<file path="src/rtl/teclado_pkg.sv">
// Shared definitions for the PS/2 keypad validator.
// Holds scan-code constants, key-index constants, the prefix FSM state
// encoding and the make-code decoder used by validador_tecla_buffer.
package teclado_pkg;

  localparam logic [7:0] SC_BREAK = 8'hF0;
  localparam logic [7:0] SC_EXT   = 8'hE0;
  localparam logic [7:0] SC_ENTER = 8'h5A;

  localparam logic [3:0] K_0     = 4'd0;
  localparam logic [3:0] K_1     = 4'd1;
  localparam logic [3:0] K_2     = 4'd2;
  localparam logic [3:0] K_3     = 4'd3;
  localparam logic [3:0] K_4     = 4'd4;
  localparam logic [3:0] K_5     = 4'd5;
  localparam logic [3:0] K_6     = 4'd6;
  localparam logic [3:0] K_7     = 4'd7;
  localparam logic [3:0] K_8     = 4'd8;
  localparam logic [3:0] K_9     = 4'd9;
  localparam logic [3:0] K_A     = 4'd10;
  localparam logic [3:0] K_B     = 4'd11;
  localparam logic [3:0] K_C     = 4'd12;
  localparam logic [3:0] K_ENTER = 4'd13;

  typedef enum logic [1:0] {
    REPOSO,
    RUPTURA,
    EXTENDIDO,
    EXT_RUPTURA
  } estado_t;

  // Returns {valid, key_index} for a non-prefixed scan code.
  function automatic logic [4:0] decodifica(input logic [7:0] sc, input logic keypad);
    logic [4:0] r;
    r = '0;
    case (sc)
      8'h45: r = {1'b1, K_0};
      8'h16: r = {1'b1, K_1};
      8'h1E: r = {1'b1, K_2};
      8'h26: r = {1'b1, K_3};
      8'h25: r = {1'b1, K_4};
      8'h2E: r = {1'b1, K_5};
      8'h36: r = {1'b1, K_6};
      8'h3D: r = {1'b1, K_7};
      8'h3E: r = {1'b1, K_8};
      8'h46: r = {1'b1, K_9};
      8'h43: r = {1'b1, K_A};
      8'h4D: r = {1'b1, K_B};
      8'h31: r = {1'b1, K_C};
      8'h5A: r = {1'b1, K_ENTER};
      8'h70: r = {keypad, K_0};
      8'h69: r = {keypad, K_1};
      8'h72: r = {keypad, K_2};
      8'h7A: r = {keypad, K_3};
      8'h6B: r = {keypad, K_4};
      8'h73: r = {keypad, K_5};
      8'h74: r = {keypad, K_6};
      8'h6C: r = {keypad, K_7};
      8'h75: r = {keypad, K_8};
      8'h7D: r = {keypad, K_9};
      default: r = '0;
    endcase
    return r;
  endfunction

endpackage

</file>
<file path="src/rtl/fifo_teclas.sv">
// First-word-fall-through FIFO of 4-bit key indices.
// Ports: clk, rst (async, active-high), push/din write side, pop read side,
// dout = head entry (0 when empty), empty, full, count = occupancy 0..DEPTH.
// A push while full is accepted only if a pop happens in the same cycle.
module fifo_teclas #(
  parameter int DEPTH = 8
) (
  input  logic                     clk,
  input  logic                     rst,
  input  logic                     push,
  input  logic [3:0]               din,
  input  logic                     pop,
  output logic [3:0]               dout,
  output logic                     empty,
  output logic                     full,
  output logic [$clog2(DEPTH):0]   count
);
  import teclado_pkg::*;

  localparam int AW = $clog2(DEPTH);

  logic [3:0]    mem_q [DEPTH];
  logic [AW-1:0] wr_ptr_q, wr_ptr_d;
  logic [AW-1:0] rd_ptr_q, rd_ptr_d;
  logic [AW:0]   count_q, count_d;
  logic          pop_ok, push_ok;

  always_comb begin
    empty    = (count_q == '0);
    full     = (count_q == (AW+1)'(DEPTH));
    pop_ok   = pop & ~empty;
    push_ok  = push & (~full | pop_ok);
    // Pointers are AW bits wide so the increments wrap modulo DEPTH.
    wr_ptr_d = wr_ptr_q + AW'(push_ok);
    rd_ptr_d = rd_ptr_q + AW'(pop_ok);
    count_d  = count_q + (AW+1)'(push_ok) - (AW+1)'(pop_ok);
    dout     = empty ? '0 : mem_q[rd_ptr_q];
    count    = count_q;
  end

  always_ff @(posedge clk or posedge rst) begin
    if (rst) begin
      wr_ptr_q <= '0;
      rd_ptr_q <= '0;
      count_q  <= '0;
    end else begin
      wr_ptr_q <= wr_ptr_d;
      rd_ptr_q <= rd_ptr_d;
      count_q  <= count_d;
    end
  end

  always_ff @(posedge clk) begin
    if (push_ok) mem_q[wr_ptr_q] <= din;
  end

endmodule

</file>
<file path="src/rtl/validador_tecla_buffer.sv">
// PS/2 scan-code validator with key buffer.
// Decodes make codes (with F0 break and E0 extended prefixes) into 4-bit key
// indices, suppresses typematic repeats of a held key, and buffers accepted
// keys in a FWFT FIFO.
// Ports: clk, rst (async, active-high), dato/tick scan-code input,
// rd_en pop, clr_ovf clears sticky overflow; outputs tecla (head key),
// vacio, lleno, overflow, cuenta (occupancy).
module validador_tecla_buffer #(
  parameter int   DEPTH     = 8,
  parameter logic KEYPAD_EN = 1'b1,
  parameter logic EXT_EN    = 1'b1,
  parameter logic REPEAT_EN = 1'b0
) (
  input  logic                   clk,
  input  logic                   rst,
  input  logic [7:0]             dato,
  input  logic                   tick,
  input  logic                   rd_en,
  input  logic                   clr_ovf,
  output logic [3:0]             tecla,
  output logic                   vacio,
  output logic                   lleno,
  output logic                   overflow,
  output logic [$clog2(DEPTH):0] cuenta
);
  import teclado_pkg::*;

  estado_t    estado_q, estado_d;
  logic       held_q, held_d;
  logic [3:0] held_idx_q, held_idx_d;
  logic       overflow_q, overflow_d;

  logic [4:0] dec;
  logic       make_valid, brk_valid, push;
  logic [3:0] make_idx, brk_idx;

  always_comb begin
    estado_d   = estado_q;
    held_d     = held_q;
    held_idx_d = held_idx_q;
    make_valid = 1'b0;
    make_idx   = '0;
    brk_valid  = 1'b0;
    brk_idx    = '0;
    push       = 1'b0;
    dec        = decodifica(dato, KEYPAD_EN);

    if (tick) begin
      case (estado_q)
        REPOSO: begin
          if (dato == SC_BREAK)    estado_d = RUPTURA;
          else if (dato == SC_EXT) estado_d = EXTENDIDO;
          else begin
            estado_d   = REPOSO;
            make_valid = dec[4];
            make_idx   = dec[3:0];
          end
        end
        EXTENDIDO: begin
          if (dato == SC_BREAK) estado_d = EXT_RUPTURA;
          else begin
            estado_d   = REPOSO;
            make_valid = EXT_EN && (dato == SC_ENTER);
            make_idx   = K_ENTER;
          end
        end
        RUPTURA: begin
          estado_d  = REPOSO;
          brk_valid = dec[4];
          brk_idx   = dec[3:0];
        end
        EXT_RUPTURA: begin
          estado_d  = REPOSO;
          brk_valid = EXT_EN && (dato == SC_ENTER);
          brk_idx   = K_ENTER;
        end
        default: estado_d = REPOSO;
      endcase
    end

    if (brk_valid && held_q && (brk_idx == held_idx_q)) held_d = 1'b0;

    // The held key is recorded even if the FIFO later drops it as overflow.
    if (make_valid && (REPEAT_EN || !held_q || (make_idx != held_idx_q))) begin
      push       = 1'b1;
      held_d     = 1'b1;
      held_idx_d = make_idx;
    end

    // A new overflow event takes priority over a simultaneous clear.
    overflow_d = (overflow_q & ~clr_ovf) | (push & lleno & ~(rd_en & ~vacio));
  end

  always_ff @(posedge clk or posedge rst) begin
    if (rst) begin
      estado_q   <= REPOSO;
      held_q     <= 1'b0;
      held_idx_q <= '0;
      overflow_q <= 1'b0;
    end else begin
      estado_q   <= estado_d;
      held_q     <= held_d;
      held_idx_q <= held_idx_d;
      overflow_q <= overflow_d;
    end
  end

  assign overflow = overflow_q;

  fifo_teclas #(.DEPTH(DEPTH)) u_fifo (
    .clk   (clk),
    .rst   (rst),
    .push  (push),
    .din   (make_idx),
    .pop   (rd_en),
    .dout  (tecla),
    .empty (vacio),
    .full  (lleno),
    .count (cuenta)
  );

endmodule

</file>
<file path="config.mk">
export PLATFORM = ihp-sg13g2
export DESIGN_NAME = validador_tecla_buffer
export DESIGN_NICKNAME = d
export VERILOG_FILES = /design/src/rtl/teclado_pkg.sv /design/src/rtl/fifo_teclas.sv /design/src/rtl/validador_tecla_buffer.sv
export SDC_FILE = /design/constraint.sdc
export NUM_CORES = 1
export LEC_CHECK = 0
export BUFFER_PORTS_ARGS = -buffer_cell sg13g2_buf_2
export CAP_MARGIN = 20
export CORE_UTILIZATION = 25
export CTS_CLUSTER_DIAMETER = 100
export DETAILED_ROUTE_END_ITERATION = 7
export GPL_ROUTABILITY_DRIVEN = 0
export SYNTH_ARGS = -nofsm -noshare
export SYNTH_HDL_FRONTEND = slang
export SYNTH_SLANG_ARGS = --single-unit
</file>
<file path="constraint.sdc">
create_clock -name clk -period 1.8 [get_ports clk]
set_input_delay 0.18 -clock clk [delete_from_list [all_inputs] [get_ports clk]]
set_output_delay 0.18 -clock clk [all_outputs]
set_load 0.02 [all_outputs]
</file>
# After elaboration in Yosys (flattened, before gate mapping)
# Memories as Yosys holds them, arrays and structs flattened.
# Index checks and enable logic that the tools add are counted.
[word_totals] in_bits=13 elab_cells=99 regBits=18 ram_bits=32 output_inout_bits=11 memories=1
[mem_list] memory="u_fifo.mem_q" depth=8 width=4 rd=1 rd_ports_with_merged_regs=0 wr=1 line_no="fifo_teclas.sv:22" text="logic [3:0] mem_q [DEPTH];"
[op_classes] reduce_logical=19 bitwise=11 add_sub_neg=4 n_eq_ne=32 n_mux=25
[ops] op="$eq A8 B7 Y1 const B" n=15
[ops] op="$pmux W5 S14" n=1
[ops] op="$eq A8 B6 Y1 const B" n=7
[ops] op="$mux W4" n=6
[ops] op="$reduce_or A2 Y1" n=11
[ops] op="$eq A8 B5 Y1 const B" n=2
[ops] op="$eq A8 B8 Y1 const B" n=2
[ops] op="$pmux W4 S2" n=2
[ops] op="$mux W1" n=10
[ops] op="$add A3 B1 Y3" n=2
[ops] op="$mux W2" n=3
[ops] op="$pmux W2 S3" n=1
[ops] op="$and A1 B1 Y1" n=5
[ops] op="$add A4 B1 Y4" n=1
[ops] op="$eq A2 B2 Y1 const B" n=2
[ops] op="$eq A4 B4 Y1" n=1
[ops] op="$eq A4 B4 Y1 const B" n=1
[ops] op="$logic_not A4 Y1" n=1
[ops] op="$ne A4 B4 Y1" n=1
[ops] op="$not A1 Y1" n=4
[ops] op="$pmux W1 S2" n=2
[ops] op="$sub A4 B1 Y4" n=1
[ops] op="$logic_and A1 B1 Y1" n=3
[ops] op="$eq A2 B1 Y1 const B" n=1
[ops] op="other kinds (5)" n=6

# Logic depth before layout (Yosys ltp)
# Gate-level depths: netlist of run 1.
[logic_depth] word_depth=14 depth_mapped=14 mapped_depth_nobuf=9

# Modules after synthesis
# From an unflattened synthesis of run 1, not the netlist that was laid out.
[hier_totals] cells_unflattened=377 area_unflattened_um2=6199.7
[modules_own_cells] mod="fifo_teclas" area_per_inst_um2=3781.2 instances=1 seq_area_each_um2=2057.5 cells_each=188
[modules_own_cells] mod="validador_tecla_buffer" area_per_inst_um2=2418.5 instances=1 seq_area_each_um2=391.9 cells_each=189

# Least setup slack after synthesis of run 1
# Ideal clock, no wire load.
[synth_path] path_type="input to register" startpoint="input dato[3]" endpoint="memory u_fifo.mem_q[2][0]" setup_ps=118 t_required_ps=1682 path_buffers=5 arrival_ps=1740 path_stages=14 slack_ps=-58 cell_sequence="buf_16 -> or2_1 -> buf_4 -> or4_1 -> nand3_1 -> buf_8 -> and4_1 -> a221oi_1 -> and4_2 -> a22oi_1 -> buf_8 -> nand4_1 -> buf_4 -> mux2_1"
[synth_between] elab_chain_cells=14 word_cells_on_any_way=54 cone_classes="eq/ne: 27; mux: 14; bitwise: 1; reduce/logical: 12"
[synth_rtl] element="from (decl)" line_no="validador_tecla_buffer.sv:16" text="input logic [7:0] dato,"
[synth_rtl] element="$eq A8 B7 Y1 (tied with other cells)" line_no="teclado_pkg.sv:36" text="case (sc)"
[synth_rtl] element="$reduce_or A2 Y1 (no line)"
[synth_rtl] element="$pmux W5 S14" line_no="teclado_pkg.sv:36"
[synth_rtl] element="$mux W4" line_no="validador_tecla_buffer.sv:52" text="else if (dato == SC_EXT) estado_d = EXTENDIDO;"
[synth_rtl] element="$mux W4" line_no="validador_tecla_buffer.sv:51" text="if (dato == SC_BREAK) estado_d = RUPTURA;"
[synth_rtl] element="$pmux W4 S2" line_no="validador_tecla_buffer.sv:49" text="case (estado_q)"
[synth_rtl] element="$mux W4" line_no="validador_tecla_buffer.sv:48" text="if (tick) begin"
[synth_rtl] element="$ne A4 B4 Y1" line_no="validador_tecla_buffer.sv:84" text="if (make_valid && (REPEAT_EN || !held_q || (make_idx != held_idx_q))) begin"
[synth_rtl] element="$logic_or A1 B1 Y1" line_no="validador_tecla_buffer.sv:84"
[synth_rtl] element="$logic_and A1 B1 Y1" line_no="validador_tecla_buffer.sv:84"
[synth_rtl] element="$mux W1" line_no="validador_tecla_buffer.sv:84"
[synth_rtl] element="$and A1 B1 Y1" line_no="fifo_teclas.sv:32" text="push_ok = push & (~full | pop_ok);"
[synth_rtl] element="$mux W1" line_no="fifo_teclas.sv:54" text="if (push_ok) mem_q[wr_ptr_q] <= din;"
[synth_rtl] element="$mux W1 (implied by the code)" line_no="fifo_teclas.sv:54"
[synth_rtl] element="to (decl)" line_no="fifo_teclas.sv:22"
# Parallel ways exist; a longest one is shown, timed or not.

# Worst setup path after layout of run 1
[layout_path] startpoint="input dato[6]" endpoint="register u_fifo.count_q[1] (netlist: u_fifo.count[1])"
[layout_between] elab_chain_cells=14 word_cells_on_any_way=54 cone_classes="add/sub: 2; eq/ne: 27; mux: 12; bitwise: 1; reduce/logical: 12"
[layout_rtl] element="$eq A8 B7 Y1 (tied with other cells)" line_no="teclado_pkg.sv:36"
[layout_rtl] element="$reduce_or A2 Y1 (no line)"
[layout_rtl] element="$pmux W5 S14" line_no="teclado_pkg.sv:36"
[layout_rtl] element="$mux W4" line_no="validador_tecla_buffer.sv:52"
[layout_rtl] element="$mux W4" line_no="validador_tecla_buffer.sv:51"
[layout_rtl] element="$pmux W4 S2" line_no="validador_tecla_buffer.sv:49"
[layout_rtl] element="$mux W4" line_no="validador_tecla_buffer.sv:48"
[layout_rtl] element="$ne A4 B4 Y1" line_no="validador_tecla_buffer.sv:84"
[layout_rtl] element="$logic_or A1 B1 Y1" line_no="validador_tecla_buffer.sv:84"
[layout_rtl] element="$logic_and A1 B1 Y1 *" line_no="validador_tecla_buffer.sv:84"
[layout_rtl] element="$mux W1 *" line_no="validador_tecla_buffer.sv:84"
[layout_rtl] element="$and A1 B1 Y1 *" line_no="fifo_teclas.sv:32"
[layout_rtl] element="$add A4 B1 Y4 *" line_no="fifo_teclas.sv:36" text="count_d = count_q + (AW+1)'(push_ok) - (AW+1)'(pop_ok);"
[layout_rtl] element="$sub A4 B1 Y4 *" line_no="fifo_teclas.sv:36"
[layout_rtl] element="via u_fifo.count_d[1]" line_no="fifo_teclas.sv:25" text="logic [AW:0] count_q, count_d;"
[layout_rtl] element="to (signal assigned)" line_no="fifo_teclas.sv:49" text="count_q <= count_d;"
[layout_rtl] element="to (decl)" line_no="fifo_teclas.sv:25"
# The timed path passes the listed nets; every way through them passes the cells marked *.
# A chain may end at the register's enable or synchronous reset.

==> results of run 1 <==
-- metrics by stage --
step           total power [W]  std cells
3_5_place_dp           0.00250        484
6_report               0.00318        517
5_1_grt                0.00331        517
4_1_cts                0.00316        503
3_3_place_gp           0.00247        484
2_1_floorplan          0.00238        398
-- cells in the final DEF (no fill, tap or decap), types with 5 or more instances in the layout --
cell type   n
and2_1      8
mux4_1      8
o21ai_1    17
nand2b_1   13
nand3_1     7
buf_1      89
nor4_1      5
nor2b_1     9
xnor2_1     9
mux2_1     38
nand4_1    15
nand2_1    28
or2_1       5
buf_2      27
a22oi_1     8
a221oi_1    6
nor4_2      7
inv_1      19
buf_4      14
tiehi      32
buf_8      18
a21oi_1    11
a21o_1      6
nand2b_2    5
nor2_1     22
dfrbpq_1   50
-- cell type report --
| cell class | instances | area, um^2 |
|---|---|---|
| Clock buffer | 9 | 212 |
| Sequential cell | 50 | 2450 |
| Multi-Input combinational cell | 264 | 3320 |
| Fill cell | 1715 | 17800 |
| Tie cell | 32 | 232 |
| Clock inverter | 6 | 32.7 |
| Inverter | 16 | 92.5 |
| Timing Repair Buffer | 140 | 1350 |
-- path summary, 6_finish.rpt --
kind                              from               to  slack (ns)  depth (start not counted)
min reg2reg                   overflow         overflow        0.29                          2
max reg2reg                estado_q[1]  u_fifo.count[1]        0.09                         11
min                               tick      estado_q[1]        0.19                          2
max                            dato[6]  u_fifo.count[1]        0.03                         13
min in group asynchronous          rst    held_idx_q[0]        0.38                          2
max in group asynchronous          rst  u_fifo.count[2]        1.13                          3
-- state kept, by name (all words and copies together) (netlist names) --
signal	count
u_fifo.rd_ptr_q	3
held_idx_q	4
overflow	1
estado_q	2
held_q	1
u_fifo.count	4
u_fifo.mem_q	32
u_fifo.wr_ptr_q	3
-- cells by family after synthesis --
logic type	after synthesis	synth area share
and+or+nand+nor	153	0.223
buffers and inverters	52	0.125
AOI/OAI and AO/OA	51	0.0837
DFF	50	0.379
muxes	49	0.163
xor gates and xnor gates	11	0.0247
other	1	0.00112
-- per-layer routing --
layer,vias to the layer above,part of all wire
Metal5,-,0
Metal1,1608,-
Metal3,104,0.41
Metal2,1351,0.54
Metal4,0,0.047
-- cells in the mapped netlist --
master,number
and3_1,2
o21ai_1,17
or3_1,1
or4_2,2
nor2_1,23
or4_1,3
nor2b_1,10
nand2_2,1
xnor2_1,9
mux4_1,8
nor4_2,1
tiehi,1
and4_1,3
mux2_1,38
nand2_1,30
dfrbpq_1,50
a22oi_1,8
nand2b_1,17
inv_2,2
nor2_2,2
buf_1,12
a21oi_1,12
and2_1,8
and4_2,1
nand3_1,7
nand4_1,15
nand2b_2,1
buf_16,7
buf_8,7
a21oi_2,1
nor4_1,11
a221oi_1,6
nor3_1,5
buf_4,10
a21o_1,7
or2_2,1
inv_1,14
or2_1,6
xor2_1,2
mux2_2,3
nand3b_1,3
-- power breakdown --
| group | total, W | switching, W | internal [W] |
|---|---|---|---|
| clock | 0.000654 | 0.000276 | 0.000378 |
| combinational | 0.000744 | 0.000298 | 0.000445 |
| sequential | 0.00178 | 0.000120 | 0.00166 |
-- timing repair --
| action | 4_1_cts | 5_1_grt |
|---|---|---|
| setup buffers | 4 | 16 |
| endpoints found under the setup margin | 9 | 43 |
| gates resized for setup | 2 | 44 |
| pin swaps | 1 | 24 |
==> out/metrics.csv, run 1 <==
stage;metric;value;unit
run_status;status;finished, final reports clean;
sta;maxSlewHeadroom;0.848;
sta;fin_ws;0.0293;ns
floorplan;core_area;25500;um^2
worst_setup_path;max_stage_delay;0.22;ns
cts;cts_hold_buf;0;
synth;syn-cell-area;6460;um^2
worst_setup_path;cp.arrival;1.82;ns
place;placed_area;6990;um^2
synth;syn_inst;367;
worst_setup_path;crit_fanout;6;
place;dp_hpwl;9.60;mm
power;power_density;413;nW/um^2
global_route;grt.total_usage;0.0442;
drt;wl_metal3;5.20;mm
drt;remaining_drc_errors;0;
floorplan;die_area;38300;um^2
global_route;use_metal4;0;
drt;ant_nets;0;
floorplan;ios;24;
sta;layout_min_cycle_time;1.77;ns
drt;drtIter0Drc;175;
synth;synth_top_cell_area_share;0.379;
sta;setup_tns;0;ns
global_route;antenna_found_initial;0;
synth;ys_seq_elements;50;
cts;htree_levels;3;
layout;drive_gt1_frac;0.184;
cts;cts_root_buffer;buf_8;
sta;max_freq;565;MHz
sta;drv_fanout;0;
drt;drt-wirelength-per-cell;24.4;um
drt;via_per_inst;5.92;
floorplan;tapCellCount;0;
sta;worst_pin_slew;0.381;ns
global_route;use_metal3;0.0664;
layout;n_antenna_cell;0;
layout;finish.utilization;0.302;
global_route;grt_max_degree;9;
sta;drv_slew;0;
global_route;grt_pass1_vias;3185;
place;io_buffers;23;
cts;numCtsBuffers;9;
sta;hold_ws;0.186;ns
sta;rsz0062_at_grt;true;
power;ir_drop;11.5;mV
sta;setup_viol;0;
global_route;grt-ovfl-total;0;
synth;ys_warn_count;1;
cts;cts.sinks;50;
worst_setup_path;cpLargestDelayFamily;simple AND/OR/NAND/NOR gates;
worst_setup_path;endpoint_kind;flop;
drt;metal4_length;586;um
drt;vias;3063;
hold_path;min_path_type;in -> reg;
floorplan;rows;42;
sta;finClkSkew;0.00304;ns
worst_setup_path;crit_type;in -> reg;
global_route;use_metal2;0.116;
drt;dr.pass1.iters;4;
place;pre_cts_slack;-0.203;ns
synth;yosysSeqAreaShare;0.379;
synth;yosys-top-cells-area;dfrbpq_1, mux2_1, buf_16, mux4_1, nand2_1;
cts;clk_latency;0.18;ns
run;max_cap_viol_count;0;
floorplan;start_util;0.254;
floorplan;die_w;196;um
cts;cts.path.max_buffers;2;
drt;wirelength;12.6;mm
sta;hold_violations;0;
worst_setup_path;path_buf_inv;4;
layout;nets;526;
synth;avgSynthCellArea;17.6;um^2
worst_setup_path;cp_cell_sequence;buf_4, or2_2, nor4_2, o21ai_1, buf_1, and3_1, a221oi_1, and4_2, a22oi_1, buf_1, buf_2, mux2_2, a21oi_1;
drt;metal2_length;6.80;mm
worst_setup_path;required;1.84;ns
cts;cts_tree;done;
power;p_leak;1140;nW
floorplan;die_h;196;um
synth;synth_cell_types;41;
sta;min_period_over_period;0.984;
synth;yosysTopAreaCell;dfrbpq_1;
global_route;grt_pass1_wl;20.0;mm
layout;area_delta_synth_final;19.1;%
cts;clk_pin_slew;0.03;ns
global_route;gr-max-usage-layer;Metal2;
worst_setup_path;cp-start-kind;input pin;
worst_setup_path;crit_top_cell;buf_1;
layout;design_area;7690;um^2
worst_setup_path;crit_slowest_cell;and4_2;
Note: power is estimated with default switching activity, not from simulation.
==> run 2, diff against run 1 <==
--- a/config.mk
+++ b/config.mk
@@ -13,4 +13,5 @@
 export GPL_ROUTABILITY_DRIVEN = 0
 export SYNTH_ARGS = -nofsm -noshare
 export SYNTH_HDL_FRONTEND = slang
+export SYNTH_HIERARCHICAL = 1
 export SYNTH_SLANG_ARGS = --single-unit
==> out/metrics.csv, run 2 <==
stage;metric;value;unit;change
global_route;grt.total_usage;0.0448;;+0.000570
worst_setup_path;crit_type;in -> reg;;
synth;yosysSeqAreaShare;0.395;;+0.0158
floorplan;core_area;24300;um^2;-4.4%
sta;drv_fanout;0;;unchanged
floorplan;die_area;37000;um^2;-3.3%
floorplan;die_w;192;um;-1.7%
worst_setup_path;crit_fanout;7;;+1
sta;rsz0062_at_grt;true;;
cts;clk_latency;0.18;ns;about the same
cts;cts_root_buffer;buf_8;;
synth;ys.flop_type;dfrbpq_1;;
synth;avgSynthCellArea;16.4;um^2;-6.5%
synth;yosys-top-cells-area;dfrbpq_1, mux2_1, nand4_1, nand2b_1, nand3_1;;
drt;wl_metal3;5.64;mm;+8.4%
layout;final_common_cell;buf_1;;
sta;finClkSkew;0.00350;ns;+0.000458 ns
drt;wirelength;12.2;mm;-3.3%
power;p_leak;1070;nW;-6.5%
drt;ant_nets;0;;unchanged
drt;drtIter0Drc;153;;-13%
sta;layout_min_cycle_time;1.73;ns;-0.0444 ns
power;power_density;414;nW/um^2;+0.26%
global_route;grt_max_degree;9;;unchanged
worst_setup_path;reg2regPathDepth;11;;unchanged
cts;clk_pin_slew;0.03;ns;about the same
worst_setup_path;r2r_start;estado_q[1];;
place;dp_cells;505;;+4.3%
layout;drive_gt1_frac;0.187;;+0.00328
worst_setup_path;regToRegEndpoint;u_fifo/mem_q[5][1];;
cts;cts.path.max_buffers;2;;unchanged
global_route;grt-ovfl-total;0;;unchanged
layout;design_area;7940;um^2;+3.2%
global_route;antenna_found_initial;0;;unchanged
worst_setup_path;endpoint;u_fifo/mem_q[1][2];;
worst_setup_path;endpoint_kind;flop;;
worst_setup_path;crit_top_cell;nor4_2;;
layout;regMostFlops;u_fifo/mem_q;;
worst_setup_path;cpLargestDelayFamily;simple AND/OR/NAND/NOR gates;;
drt;vias;3167;;+3.4%
synth;ys_seq_elements;50;;unchanged
sta;drv_slew;0;;unchanged
synth;ys_warn_count;4;;+3
sta;max_freq;579;MHz;+2.6%
hold_path;min_path_type;in -> reg;;
layout;area_delta_synth_final;28.0;%;
floorplan;rows;41;;-2.4%
cts;htree_levels;3;;unchanged
synth;yosysTopAreaCell;dfrbpq_1;;
drt;via_per_inst;5.86;;-1.0%
floorplan;tapCellCount;0;;unchanged
synth;yosysMostFrequentCell;dfrbpq_1;;
worst_setup_path;path_depth;13;;unchanged
floorplan;die_h;192;um;-1.7%
drt;dr.pass1.iters;4;;unchanged
synth;synth_top_cell_area_share;0.395;;+0.0158
synth;synth_common_cells;dfrbpq_1, mux2_1, nand2b_1;;
worst_setup_path;required;1.86;ns;+0.02 ns
cts;cts_tree;done;;
sta;maxSlewHeadroom;0.876;;+0.0275
synth;syn_inst;377;;+2.7%
sta;worst_pin_slew;0.312;ns;-0.0690 ns
layout;finalNonFillerCells;540;;+4.4%
drt;metal2_length;6.23;mm;-8.4%
worst_setup_path;path_buf_inv;3;;-1
synth;synth_cell_types;42;;+2.4%
place;dp_hpwl;9.47;mm;-1.3%
drt;metal4_length;302;um;-48%
layout;largest_reg_flops;32;;unchanged
floorplan;start_util;0.255;;+0.00116
place;placed_area;7100;um^2;+1.7%
sta;hold_violations;0;;unchanged
drt;remaining_drc_errors;0;;unchanged
sta;setup_viol;0;;unchanged
floorplan;ios;24;;unchanged
place;io_buffers;23;;unchanged
layout;nets;549;;+4.4%
global_route;grt_pass1_wl;19.7;mm;-1.7%
layout;n_antenna_cell;0;;unchanged
layout;finish.utilization;0.326;;+0.0241
sta;min_period_over_period;0.959;;-0.0247
power;p_total;0.00329;W;+3.5%
run;max_cap_viol_count;0;;unchanged
worst_setup_path;r2r_slack;0.12;ns;+0.03 ns
worst_setup_path;crit_slowest_cell;nor4_2;;
worst_setup_path;crit_start;dato[2];;
worst_setup_path;cp-start-kind;input pin;;
run_status;status;finished, final reports clean;;
cts;numCtsBuffers;9;;unchanged
worst_setup_path;max_stage_delay;0.22;ns;about the same
drt;drt-wirelength-per-cell;22.5;um;-7.4%
worst_setup_path;cp_cell_sequence;buf_8, buf_1, nor4_2, a21o_1, and2_1, a221oi_1, o21ai_1, nor4_2, a21oi_2, nor2b_2, nand4_1, buf_4, mux2_1;;
global_route;grt_pass1_vias;3241;;+1.8%
worst_setup_path;cp.arrival;1.78;ns;-0.04 ns
layout;final_cell_mix;buf_1, dfrbpq_1, mux2_1;;
synth;syn-cell-area;6200;um^2;-4.0%
power;ir_drop;3.86;mV;-66%
cts;cts.sinks;50;;unchanged
run 2: routing by layer:
| layer | up-vias | global-route usage | part of all wire |
|---|---|---|---|
| Metal5 | - | 0 | 0 |
| Metal4 | 0 | 0.00133 | 0.025 |
| Metal3 | 53 | 0.0749 | 0.46 |
| Metal2 | 1426 | 0.106 | 0.51 |
| Metal1 | 1688 | - | - |
run 2: repair_timing:
| item | CTS | global route |
|---|---|---|
| hold buffers | 0 | 0 |
| pin swaps | 4 | 28 |
| setup buffers | 2 | 19 |
| gates resized for setup | 5 | 50 |
| cloned | 0 | 0 |
| setup endpoints to repair | 3 | 40 |
run 2: power breakdown:
group / internal (W) / switching (W)
Clock: 0.000378 / 0.000278
Combinational: 0.000407 / 0.000490
Sequential: 0.00164 / 0.0000872
Total: 0.00243 / 0.000856
run 2: cell families (layout without fill, tap and decap cells):
logic type             after synthesis  count (layout)  share of synthesized area
AO/OA/AOI/OAI                       50              50                     0.0863
XOR/XNOR                            10              10                     0.0234
buffers and inverters               33             165                     0.0676
flip-flops                          50              50                      0.395
multiplexers                        42              42                      0.123
other                                1              32                    0.00117
AND/OR/NAND/NOR                    191             191                      0.303
run 2: final cells by class:
cell class | instances | area (um^2)
multi-input cells | 293 | 3460
clock buffers | 9 | 212
clock inverters | 6 | 32.7
repair buffers | 137 | 1480
flip-flops and latches | 50 | 2450
tie cells | 32 | 232
inverters | 13 | 72.6
fillers | 1600 | 16400
run 2: per-stage QoR:
stage                     setup slack, ns  TNS (ns)  hold WS [ns]
after CTS                        -0.00944  -0.00944         0.184
final                              0.0738         0         0.189
after global placement             -0.212     -5.02         0.294
after detailed placement           -0.252     -5.95         0.298
after global routing              -0.0869    -0.864         0.184
after floorplan                    -0.137     -3.00         0.278
run 2: how the worst min path moves through the flow:
stage | startpoint | to | slack, ns | cells past startpoint
6_report | clr_ovf | overflow | 0.19 | 3
5_1_grt | clr_ovf | overflow | 0.18 | 3
4_1_cts | clr_ovf | overflow | 0.18 | 3
3_5_place_dp | u_fifo/wr_ptr_q[2] | u_fifo/wr_ptr_q[2] | 0.30 | 1
3_3_place_gp | u_fifo/wr_ptr_q[2] | u_fifo/wr_ptr_q[2] | 0.29 | 1
2_1_floorplan | u_fifo/wr_ptr_q[2] | u_fifo/wr_ptr_q[2] | 0.28 | 1
run 2: worst register-to-register path, stage delays in order (launching register included):
cell	delay (ns)
dfrbpq_1	0.22
nand2b_1	0.08
a21o_1	0.15
and2_1	0.12
a221oi_1	0.16
o21ai_1	0.09
nor4_2	0.14
a21oi_2	0.12
and2_2	0.13
nand4_1	0.05
buf_4	0.14
mux2_1	0.16
==> run 3, diff against run 2 <==
--- a/config.mk
+++ b/config.mk
@@ -5,8 +5,9 @@
 export SDC_FILE = /design/constraint.sdc
 export NUM_CORES = 1
 export LEC_CHECK = 0
+export ABC_AREA = 1
 export BUFFER_PORTS_ARGS = -buffer_cell sg13g2_buf_2
-export CAP_MARGIN = 20
+export CAP_MARGIN = 25
 export CORE_UTILIZATION = 25
 export CTS_CLUSTER_DIAMETER = 100
 export DETAILED_ROUTE_END_ITERATION = 7
==> out/metrics.csv, run 3 <==
stage;metric;value;unit;change
run_status;status;finished, final reports clean;;
floorplan;die_w;188;um;-2.5%
layout;regMostFlops;u_fifo/mem_q;;
floorplan;die_h;188;um;-2.5%
drt;metal2_length;5.80;mm;-6.9%
layout;nets;577;;+5.1%
synth;syn_inst;439;;+16%
floorplan;die_area;35200;um^2;-4.9%
drt;remaining_drc_errors;0;;unchanged
power;switchingPower;0.00103;W;+20%
drt;wirelength;10.3;mm;-15%
worst_setup_path;regToRegEndpoint;u_fifo/count[3];;
global_route;grt_pass1_wl;16.8;mm;-14%
worst_setup_path;r2r_slack;0.16;ns;+0.04 ns
cts;numCtsBuffers;9;;unchanged
sta;rsz0062_at_grt;true;;
synth;yosysTopAreaCell;dfrbpq_1;;
drt;via_per_inst;5.04;;-14%
power;swShare;0.281;;+0.0209
worst_setup_path;reg2regPathDepth;17;;+6
power;p_seq_frac;0.536;;+0.009
global_route;grt.total_usage;0.0401;;-0.00468
layout;design_area;7180;um^2;-9.5%
floorplan;ios;24;;unchanged
hold_path;holdPathEnd;overflow;;
drt;metal4_length;74;um;-75%
sta;worst_pin_slew;0.231;ns;-0.0803 ns
global_route;grt_max_degree;9;;unchanged
cts;clk_pin_slew;0.03;ns;about the same
sta;maxSlewHeadroom;0.908;;+0.0320
sta;finClkSkew;0.00309;ns;-0.000411 ns
hold_path;min_from;clr_ovf;;
layout;final_cell_mix;nand2_1, buf_1, inv_1, o21ai_1, dfrbpq_1;;
power;p_comb_frac;0.286;;+0.013
drt;dr.pass1.iters;4;;unchanged
layout;drive_gt1_frac;0.225;;+0.0383
worst_setup_path;crit_fanout;7;;unchanged
synth;synth_top_cell_area_share;0.420;;+0.0254
sta;hold_ws;0.186;ns;-0.00287 ns
drt;vias;2865;;-9.5%
synth;yosysSeqAreaShare;0.420;;+0.0254
power;ir_drop;8.02;mV;+110%
hold_path;min_path_type;in -> reg;;
run;max_cap_viol_count;0;;unchanged
synth;syn-cell-area;5830;um^2;-6.0%
worst_setup_path;r2r_start;estado_q[0];;
drt;ant_nets;0;;unchanged
layout;n_antenna_cell;0;;unchanged
synth;ys_warn_count;4;;unchanged
place;placed_area;6670;um^2;-6.2%
synth;ys_seq_elements;50;;unchanged
synth;avgSynthCellArea;13.3;um^2;-19%
cts;cts_root_buffer;buf_8;;
drt;drtIter0Drc;75;;-51%
drt;drt-wirelength-per-cell;18.1;um;-20%
layout;largest_reg_flops;32;;unchanged
sta;drv_fanout;0;;unchanged
cts;htree_levels;3;;unchanged
floorplan;tapCellCount;0;;unchanged
floorplan;core_area;23000;um^2;-5.4%
cts;clk_latency;0.18;ns;about the same
worst_setup_path;endpoint_kind;flop;;
global_route;antenna_found_initial;0;;unchanged
sta;setup_viol;0;;unchanged
hold_path;hold_depth;3;;unchanged
worst_setup_path;required;1.86;ns;about the same
global_route;grt_pass1_vias;2941;;-9.3%
power;power.internal;0.00262;W;+7.9%
worst_setup_path;cp-start-kind;input pin;;
floorplan;rows;40;;-2.4%
layout;area_delta_synth_final;23.2;%;
place;io_buffers;23;;unchanged
synth;synth_common_cells;nand2_1, o21ai_1, inv_1;;
worst_setup_path;crit_type;in -> reg;;
cts;cts.sinks;50;;unchanged
cts;cts.path.max_buffers;2;;unchanged
sta;layout_min_cycle_time;1.68;ns;-0.0444 ns
drt;top_layer;Metal4;;
layout;final_common_cell;nand2_1;;
power;power_density;508;nW/um^2;+23%
sta;min_period_over_period;0.934;;-0.0247
global_route;grt-ovfl-total;0;;unchanged
synth;ys.flop_type;dfrbpq_1;;
worst_setup_path;cp.arrival;1.74;ns;-0.04 ns
synth;yosys-top-cells-area;dfrbpq_1, nand2_1, o21ai_1, nand2_2, inv_1;;
synth;yosysMostFrequentCell;nand2_1;;
place;dp_hpwl;8.15;mm;-14%
floorplan;start_util;0.253;;-0.00163
layout;finish.utilization;0.312;;-0.0142
synth;synth_cell_types;26;;-38%
sta;hold_violations;0;;unchanged
power;clkPwrFrac;0.178;;-0.022
sta;max_freq;595;MHz;+2.6%
cts;cts_tree;done;;
power;p_leak;1020;nW;-4.8%
drt;wl_metal3;4.42;mm;-22%
sta;drv_slew;0;;unchanged
==> run 3: cell types whose count changed in the layout (fill, tap and decap cells not counted), sizes merged, moves of 8 or more <==
cell    before  now
and2        18    4
a221oi      10    0
nor2b       15    4
inv         19   68
and4         8    0
nor2        20   44
nand2b      30    8
nand4       24    2
mux2        42    0
nand2       22  130
o21ai       20   56
a21oi       13   22
nor4        10    1
buf        146   98
==> run 3: timing repair <==
item / 4_1_cts / 5_1_grt
resized for setup: 0 / 32
hold buffers: 0 / 0
setup endpoints to repair: 0 / 36
setup buffers: 0 / 15
endpoints found under the hold margin: 0 / 0
==> run 3: logic make-up after synthesis <==
| group | count (synthesis) | share of synthesized area |
|---|---|---|
| AOI/OAI and AO/OA | 83 | 0.133 |
| DFF | 50 | 0.420 |
| other | 1 | 0.00125 |
| and+or+nand+nor | 222 | 0.338 |
| xor gates and xnor gates | 15 | 0.0374 |
| buffers and inverters | 68 | 0.0707 |
==> run 3: layout make-up <==
| type | instances | area (um^2) |
|---|---|---|
| sequential | 50 | 2450 |
| tie | 32 | 232 |
| clock buffer | 9 | 212 |
| multi-input combinational | 320 | 3010 |
| timing repair buffer | 89 | 846 |
| clock inverter | 6 | 32.7 |
| inverter | 62 | 396 |
| fill | 1569 | 15800 |
==> run 3: per-stage QoR <==
stage | setup WS (ns) | setup TNS [ns] | power [W] | instances
CTS | 0.0185 | 0 | 0.00366 | 555
global placement | -0.125 | -1.36 | 0.00299 | 540
finish | 0.118 | 0 | 0.00365 | 568
floorplan | 0.0396 | 0 | 0.00265 | 470
global route | -0.0189 | -0.0534 | 0.00387 | 568
detailed placement | -0.123 | -2.61 | 0.00300 | 540
==> run 3: worst max path at each step <==
stage,from,endpoint,cells after the start
2_1_floorplan,dato[6],u_fifo/count[2],20
3_3_place_gp,dato[4],u_fifo/count[3],22
3_5_place_dp,dato[4],u_fifo/count[3],22
4_1_cts,estado_q[1],u_fifo/count[3],16
5_1_grt,dato[3],u_fifo/mem_q[3][0],21
6_report,dato[7],u_fifo/count[3],23
==> run 3: worst max-delay path, stage by stage <==
cell	delay, ns
buf_16	0.06
inv_8	0.02
nand2_2	0.06
nor2_2	0.15
buf_2	0.12
nand2_2	0.05
nand2_2	0.04
nor2_2	0.03
nand2_2	0.04
nand2_2	0.05
nand2_2	0.04
xnor2_1	0.07
nor2_1	0.07
nand3_1	0.12
nand2_2	0.07
inv_4	0.04
inv_4	0.02
nand4_1	0.13
nand2_2	0.07
nand4_1	0.13
nand2_1	0.07
nand2_1	0.06
nand2_1	0.03
==> run 3: power groups by stage <==
stage          combinational (W)  clock (W)  sequential, W
5_1_grt                  0.00118   0.000709        0.00198
2_1_floorplan           0.000706          0        0.00195
3_3_place_gp             0.00102          0        0.00197
3_5_place_dp             0.00102          0        0.00198
6_report                 0.00104   0.000651        0.00196
4_1_cts                  0.00103   0.000668        0.00196
==> run 3: routing by layer <==
metal / track usage / vias to the layer above
Metal4: 0 / 0
Metal2: 0.0997 / 1200
Metal3: 0.0645 / 16
Metal1: - / 1649
Metal5: 0 / -
